File: src/rtl/instruction_fetch.sv
// instruction_fetch: RV32I fetch stage.
// Holds the fetch PC, issues single-outstanding word fetches over a
// req/gnt/rvalid handshake, buffers responses in a 2-entry FIFO and presents
// {PC, IR} to decode. Jump/branch redirects flush the FIFO and any
// in-flight fetch, then restart fetching at iBR_PC + iBR_OFS.
//
// Build option IFETCH_MISALIGN_EN:
//   defined   - a target with bits [1:0] != 0 raises oMISALIGN and parks the
//               fetcher in HOLD until the next redirect or reset.
//   undefined - no oMISALIGN port; the target's low two bits are cleared.
module instruction_fetch #(
  parameter logic [31:0] RESET_PC = 32'h0000_0000,
  parameter logic [31:0] NOP_IR   = 32'h0000_0013
) (
  input  logic        iCLK,
  input  logic        iRST_N,
  output logic        oIMEM_REQ,
  output logic [31:0] oIMEM_ADDR,
  input  logic        iIMEM_GNT,
  input  logic        iIMEM_RVALID,
  input  logic [31:0] iIMEM_RDATA,
  input  logic        iBR_VALID,
  input  logic [31:0] iBR_PC,
  input  logic [31:0] iBR_OFS,
  output logic        oVALID,
  input  logic        iREADY,
  output logic [31:0] oIR,
  output logic [31:0] oPC
`ifdef IFETCH_MISALIGN_EN
  ,
  output logic        oMISALIGN
`endif
);

  typedef enum logic [2:0] {
    IDLE = 3'd0,
    REQ  = 3'd1,
    WAIT = 3'd2,
    HOLD = 3'd3,
    DROP = 3'd4
  } fetchState_t;

  typedef struct packed {
    logic [31:0] pc;
    logic [31:0] ir;
  } fetchEntry_t;

  fetchState_t state, stateNext;

  // 2-entry instruction FIFO
  fetchEntry_t fifoMem [2];
  logic [1:0]  count, countNext;
  logic        rdPtr, wrPtr;

  logic [31:0] fetchPc;      // next address to request
  logic [31:0] inflightPc;   // address of the outstanding request
  logic [31:0] pcHold;       // last PC shown while oVALID was high
  logic        misalignQ;    // fetch parked on a misaligned target

  logic [31:0] brTarget, targetPc;
  logic        tgtMisalign;
  logic        qValid, grant, push, pop, inflightAfter;

  // Redirect target; wraps modulo 2^32. The stored fetch PC is always
  // word aligned so oIMEM_ADDR[1:0] stays zero even when parked.
  assign brTarget = iBR_PC + iBR_OFS;
  assign targetPc = brTarget & 32'hFFFF_FFFC;
`ifdef IFETCH_MISALIGN_EN
  assign tgtMisalign = |brTarget[1:0];
  assign oMISALIGN   = misalignQ;
`else
  assign tgtMisalign = 1'b0;
`endif

  assign qValid = (count != 2'd0);
  assign grant  = (state == REQ) && iIMEM_GNT;
  // A redirect overrides any same-cycle push or pop: the FIFO is flushed.
  assign push   = (state == WAIT) && iIMEM_RVALID && !iBR_VALID;
  assign pop    = qValid && iREADY && !iBR_VALID;

  // A request is still in flight after this edge if it is granted now, or
  // if we were already waiting and the response has not shown up yet. A
  // redirect only needs DROP when something stale is still coming back.
  assign inflightAfter = grant ||
                         (((state == WAIT) || (state == DROP)) && !iIMEM_RVALID);

  assign oIMEM_ADDR = fetchPc;
  assign oVALID     = qValid;
  assign oIR        = qValid ? fifoMem[rdPtr].ir : NOP_IR;
  assign oPC        = qValid ? fifoMem[rdPtr].pc : pcHold;

  // FIFO occupancy after this cycle's push/pop/flush
  always_comb begin
    countNext = count;
    if (iBR_VALID)         countNext = 2'd0;
    else if (push && !pop) countNext = count + 2'd1;
    else if (pop && !push) countNext = count - 2'd1;
  end

  // Fetch FSM: next state and request strobe
  always_comb begin
    stateNext = state;
    oIMEM_REQ = 1'b0;
    case (state)
      IDLE: stateNext = REQ;
      REQ: begin
        oIMEM_REQ = 1'b1;
        if (iIMEM_GNT) stateNext = WAIT;
      end
      // Nothing is outstanding once the response lands, so room is just
      // the post-push FIFO count.
      WAIT: if (iIMEM_RVALID) stateNext = (countNext != 2'd2) ? REQ : HOLD;
      HOLD: if (!misalignQ && (count != 2'd2)) stateNext = REQ;
      DROP: if (iIMEM_RVALID) stateNext = misalignQ ? HOLD : REQ;
      default: stateNext = IDLE;
    endcase
    if (iBR_VALID) begin
      if (inflightAfter)    stateNext = DROP;
      else if (tgtMisalign) stateNext = HOLD;
      else                  stateNext = REQ;
    end
  end

  // FSM state register
  always_ff @(posedge iCLK or negedge iRST_N) begin
    if (!iRST_N) state <= IDLE;
    else         state <= stateNext;
  end

  // Fetch PC advance on grant, reload on redirect; remember in-flight address
  always_ff @(posedge iCLK or negedge iRST_N) begin
    if (!iRST_N) begin
      fetchPc    <= RESET_PC;
      inflightPc <= RESET_PC;
    end else begin
      if (grant)          inflightPc <= fetchPc;
      if (iBR_VALID)      fetchPc    <= targetPc;
      else if (grant)     fetchPc    <= fetchPc + 32'd4;
    end
  end

  // FIFO pointers, occupancy and held output PC
  always_ff @(posedge iCLK or negedge iRST_N) begin
    if (!iRST_N) begin
      count  <= 2'd0;
      rdPtr  <= 1'b0;
      wrPtr  <= 1'b0;
      pcHold <= RESET_PC;
    end else begin
      count <= countNext;
      if (qValid) pcHold <= fifoMem[rdPtr].pc;
      if (iBR_VALID) begin
        rdPtr <= 1'b0;
        wrPtr <= 1'b0;
      end else begin
        if (push) wrPtr <= ~wrPtr;
        if (pop)  rdPtr <= ~rdPtr;
      end
    end
  end

  // FIFO storage; contents are qualified by count so no reset is needed
  always_ff @(posedge iCLK) begin
    if (push) fifoMem[wrPtr] <= '{pc: inflightPc, ir: iIMEM_RDATA};
  end

  // Misaligned-target flag, re-evaluated on every redirect
  always_ff @(posedge iCLK or negedge iRST_N) begin
    if (!iRST_N)        misalignQ <= 1'b0;
    else if (iBR_VALID) misalignQ <= tgtMisalign;
  end

endmodule

File: config.mk
export PLATFORM = ihp-sg13g2
export DESIGN_NAME = instruction_fetch
export DESIGN_NICKNAME = d
export VERILOG_FILES = /design/src/rtl/instruction_fetch.sv
export SDC_FILE = /design/constraint.sdc
export NUM_CORES = 1
export LEC_CHECK = 0
export BUFFER_PORTS_ARGS = -buffer_cell sg13g2_buf_2
export CAP_MARGIN = 20
export CORE_MARGIN = 22
export CORE_UTILIZATION = 35
export CTS_BUF_LIST = sg13g2_buf_16
export CTS_CLUSTER_DIAMETER = 60
export DETAILED_ROUTE_END_ITERATION = 8
export SYNTH_ARGS = -nofsm -noshare
export SYNTH_HDL_FRONTEND = slang
export SYNTH_SLANG_ARGS = --single-unit
File: constraint.sdc
create_clock -name iCLK -period 2.3 [get_ports iCLK]
set_input_delay 0.115 -clock iCLK [delete_from_list [all_inputs] [get_ports iCLK]]
set_output_delay 0.115 -clock iCLK [all_outputs]
set_load 0.05 [all_outputs]
# ---- Word-level counts from Yosys, hierarchy flattened
# Memory sizes are Yosys's and may differ from the RTL's.
# Index checks and enable logic that the tools add are counted.
dict set report word_totals {
  reg_bits 103
  out_inout_bits 98
  memories 1
  ramBits 128
  input_bits 102
}
# name words word_bits rd rd_clocked_by_memory_dff write_ports line_no
set memory_table {}
lappend memory_table {fifoMem 2 64 1 0 1 51} ;# fetchEntry_t fifoMem [2];
dict set report op_classes {
  n_addsub 4
  n_mux 22
  bitwise 2
  reduce_logical 20
  n_eq_ne 10
}
# op count
set op_table {}
lappend op_table {{$mux W32} 4}
lappend op_table {{$add A32 B3 Y32 const B} 1}
lappend op_table {{$add A32 B32 Y32} 1}
lappend op_table {{$mux W3} 6}
lappend op_table {{$pmux W3 S5} 1}
lappend op_table {{$ne A3 B3 Y1 const B} 4}
lappend op_table {{$logic_and A1 B1 Y1} 8}
lappend op_table {{$mux W2} 4}
lappend op_table {{$reduce_bool A2 Y1} 4}
lappend op_table {{$mux W1} 7}
lappend op_table {{$eq A3 B2 Y1 const B} 2}
lappend op_table {{$logic_not A1 Y1} 4}
lappend op_table {{$ne A2 B2 Y1 const B} 2}
lappend op_table {{$reduce_and A4 Y1} 1}
lappend op_table {{$eq A3 B1 Y1 const B} 1}
lappend op_table {{$eq A3 B3 Y1 const B} 1}
lappend op_table {{$logic_not A3 Y1} 1}
lappend op_table {{$add A2 B1 Y2 const B} 1}
lappend op_table {{$logic_or A1 B1 Y1} 2}
lappend op_table {{$not A1 Y1} 2}
lappend op_table {{$sub A2 B1 Y2 const B} 1}

# ---- Logic depth before layout (Yosys ltp)
dict set report depth {
  word_depth 13
  mapped_depth 15
  depth_no_buf 12
}

# ---- Least setup slack after synthesis
# Ideal clock, no wire load.
dict set report synth_timing {
  path_kind {register -> register}
  from {register fetchPc[6] (netlist: oIMEM_ADDR[6])}
  to {register fetchPc[31] (netlist: oIMEM_ADDR[31])}
  synth_period_minus_slack_ns 2.024
  arrival_time_ns 1.889
  setup_time_ns 0.135
  n_path_buf 1
  path_stages_with_launch 14
  slack_ns 0.276
  required_ns 2.165
  cell_sequence {dfrbpq_1 > and2_1 > and4_1 > nand4_1 > buf_2 > nor4_2 > nand4_1 > nor2_2 > nand2_2 > nor2_2 > nand3_1 > xnor2_1 > nor2_1 > nor4_2}
}
dict set report synth_between {
  elab_chain_len 3
}
# item line_no
set synth_rtl {}
lappend synth_rtl {{start: declaration} 55} ;# logic [31:0] fetchPc;
lappend synth_rtl {{start signal: assignment} 137} ;# if (iBR_VALID) fetchPc <= targetPc;
lappend synth_rtl {{start signal: assignment} 138} ;# else if (grant) fetchPc <= fetchPc + 32'd4;
lappend synth_rtl {{$add A32 B3 Y32} 138}
lappend synth_rtl {{$mux W32} 138}
lappend synth_rtl {{$mux W32} 137}
# No other way between the ends. The select of a mux whose other input is x is not followed.
# A chain may end at the register's enable or synchronous reset.

# ---- Worst setup path in the final report
dict set report layout_timing {
  from {register fetchPc[7] (netlist: oIMEM_ADDR[7])}
  to {register fetchPc[31] (netlist: oIMEM_ADDR[31])}
}
# Same word-level chain as after synthesis.

==> results.toml <==
[synthesis]
synthCells = 1121
yosysTopAreaCell = "dfrbpq_1"
yosysUniqueCellTypes = 35
netlist_top_cells_count = "dfrbpq_1 (223), mux2_1 (148), nand2_1 (121), a21oi_1 (104), o21ai_1 (86)"
synth_area_per_cell_um2 = 18.4
synthesis.area_mm2 = 0.0207
ys.flop_type = "dfrbpq_1"
synth_top_area_share_pct = 52.9
yosys-top-cells-area = "dfrbpq_1 (53%), mux2_1 (13%), a21oi_1 (4.6%)"
seq_area_frac_synth_pct = 52.9
yosysWarnings = 1
synth_most_common_cell = "dfrbpq_1"
ys_seq_elements = 223

[clock_network]
clock_latency_ps = 260
cts_root_buffer = "buf_16"
cts_buffer_depth = 3
cts_setup_buffers = 0
cts_resized = 0
ctsHoldBuffers = 0
cts_sinks = 223
cts_tree = "done"
cts.clk_slew.worst_paths_ps = 20
cts_made_buffers = 42
htreeDepth = 3

[placed_design]
hpwl_mm = 31.9
port_buffers = 197
dpl-instance-area_mm2 = 0.0235
gp_congestion = 0.537

[route]
via_per_inst = 5.59
routed_wl_mm = 40.0
wl_per_cell_um = 26.2
drc = 0
via_count = 8520
first_pass_iters = 4
drtIter0Drc = 262
final_antenna_net_count = 0

[timing]
slew_violations = 0
drv_fanout = 0
setup_viol = 0
hold_slack_ps = 52.9
worst_pin_slew_ps = 370
max_slew_margin_pct = 85.3
layout_min_cycle_time_ps = 2030
fin_worst_skew_ps = 6.80
finalHoldViolations = 0
fmax_mhz = 492
setup_tns_ps = 0
post-route-period-util_pct = 88.4
rsz0062_at_grt = "no"

[floorplanning]
start_util_pct = 35.2
fp.coreArea_mm2 = 0.0588
die_w_um = 287
taps = 0
boundaryPins = 200
placementRows = 64
fp.dieH_um = 287
die_area_mm2 = 0.0824

[pwr]
power_leakage_nw = 2210
power_mw = 14.2
irDropWorstVdd_uv = 8580
powerDensity_mw_per_mm2 = 548

[cells_and_area]
multiInputGateArea_mm2 = 0.00898
synthToLayoutAreaGrowth_pct = 25.6
nNetsFinal = 1608
n_antenna_cell = 0
drive_gt1_share_pct = 18.0
fillers = 3486
design_area_mm2 = 0.0260
seqCellArea_mm2 = 0.0109
fin_util_pct = 44.2

[worst_setup_path]
critPathMaxFanout = 4
critical_path_arrival_ps = 2160
cpMaxStageDelayCell = "dfrbpq_1"
worst_setup_path_start_kind = "flop"
max_stage_delay_ps = 230
end_kind = "flop"
crit_type = "reg -> reg"
cp.required_ps = 2420
critPathBufInv = 1
cp_top_family = "simple AND/OR/NAND/NOR gates"
worstPathCellList = "and2_1 > and4_1 > nand4_1 > buf_4 > nor4_2 > nand4_1 > nor2_2 > nand2_2 > nor2_2 > nand3_1 > xnor2_1 > nor2_1 > nor4_2"

[global_route]
overflow = 0
grt_pass1_wl_mm = 60.3
antenna_found_initial = 0
grt_use_total_pct = 6.27
first_global_vias = 8919
grt_max_degree = 9

[run_status]
status = "finished clean"

[flow_run]
cap_violations = 0

[worst_hold_path]
min_path_type = "in -> reg"
kinds of logic after synthesis:
| family | Yosys count | share of synthesized area [%] |
|---|---|---|
| AND/OR/NAND/NOR | 336 | 13.9 |
| flip-flops | 223 | 52.9 |
| AO/OA/AOI/OAI | 219 | 10.1 |
| multiplexers | 148 | 13.0 |
| buffers and inverters | 102 | 3.63 |
| XOR/XNOR | 91 | 6.39 |
| other | 2 | 0.0702 |
worst reg2reg max path: stages (launching register included):
cell	delay, ps
dfrbpq_1	230
and2_1	140
and4_1	190
nand4_1	120
buf_4	110
nor4_2	190
nand4_1	230
nor2_2	130
nand2_2	90
nor2_2	90
nand3_1	110
xnor2_1	90
nor2_1	60
nor4_2	130
area by class of cell:
type	count	area share, %
sequential	223	42.1
multi-input combinational	794	34.6
timing repair buffer	296	9.81
clock buffer	53	9.26
tie	126	3.52
inverter	23	0.482
clock inverter	9	0.273
final timing paths:
| path | end | cells after the start | from | slack (ps) |
|---|---|---|---|---|
| setup reg to reg | oIMEM_ADDR[31]$_DFFE_PN0P_ | 13 | oIMEM_ADDR[7]$_DFFE_PN0P_ | 270 |
| max in group asynchronous | inflightPc[28]$_DFFE_PN0P_ | 4 | iRST_N | 1560 |
| hold / removal | fifoMem[0][12]$_DFFE_PP_ | 2 | iIMEM_RDATA[12] | 50 |
| min in group asynchronous | inflightPc[3]$_DFFE_PN0P_ | 1 | iRST_N | 120 |
| hold reg to reg | pcHold[0]$_DFF_PN0_ | 1 | pcHold[0]$_DFF_PN0_ | 270 |
| setup / recovery | oIMEM_ADDR[31]$_DFFE_PN0P_ | 13 | oIMEM_ADDR[7]$_DFFE_PN0P_ | 270 |
flip-flops by register name (all words and copies together) (netlist names):
signal and count:
wrPtr 1, fifoMem 124, pcHold 32, oIMEM_ADDR 30, count 2, state 3
inflightPc 30, rdPtr 1
cell usage in the layout, fill, tap and decap left out:
cell,n
a22oi_1,6
nand2b_1,41
xor2_1,32
nand4_1,2
inv_4,3
nand2_2,2
a221oi_1,6
tielo,2
nor2_1,41
inv_1,26
nand3b_1,4
and4_1,5
or4_1,2
xnor2_1,59
nor3_1,9
nand3_1,29
o21ai_1,86
buf_4,2
buf_16,53
nor2b_1,35
dfrbpq_1,223
a21o_2,1
a21oi_1,104
and3_1,7
or2_1,12
or3_1,1
nor4_1,1
nor2_2,5
buf_1,90
nor4_2,2
and2_1,17
inv_2,3
buf_8,1
buf_2,203
nand2_1,121
tiehi,124
mux2_1,148
a21o_1,16
layer usage:
metal	wire length [um]	part of all wire, %	vias to the layer above	track usage, %
Metal1	-	-	4648	-
Metal2	20900	52	3787	15.2
Metal3	18500	46	85	10.4
Metal4	541	1.4	0	0
Metal5	0	0	-	0
stage by stage:
stage                     std cells  setup WS (ps)
after floorplan                1245            276
after global placement         1461            230
after detailed placement       1461            181
after CTS                      1523            144
after global routing           1524           90.8
final                          1524            266
power by group:
group          internal [mW]  total, mW  switching (mW)
Sequential              6.68       7.09           0.412
Combinational           1.01       2.41            1.40
Clock                   3.37       4.74            1.37
Total                   11.1       14.2            3.18
(Power assumes the default switching activity.)
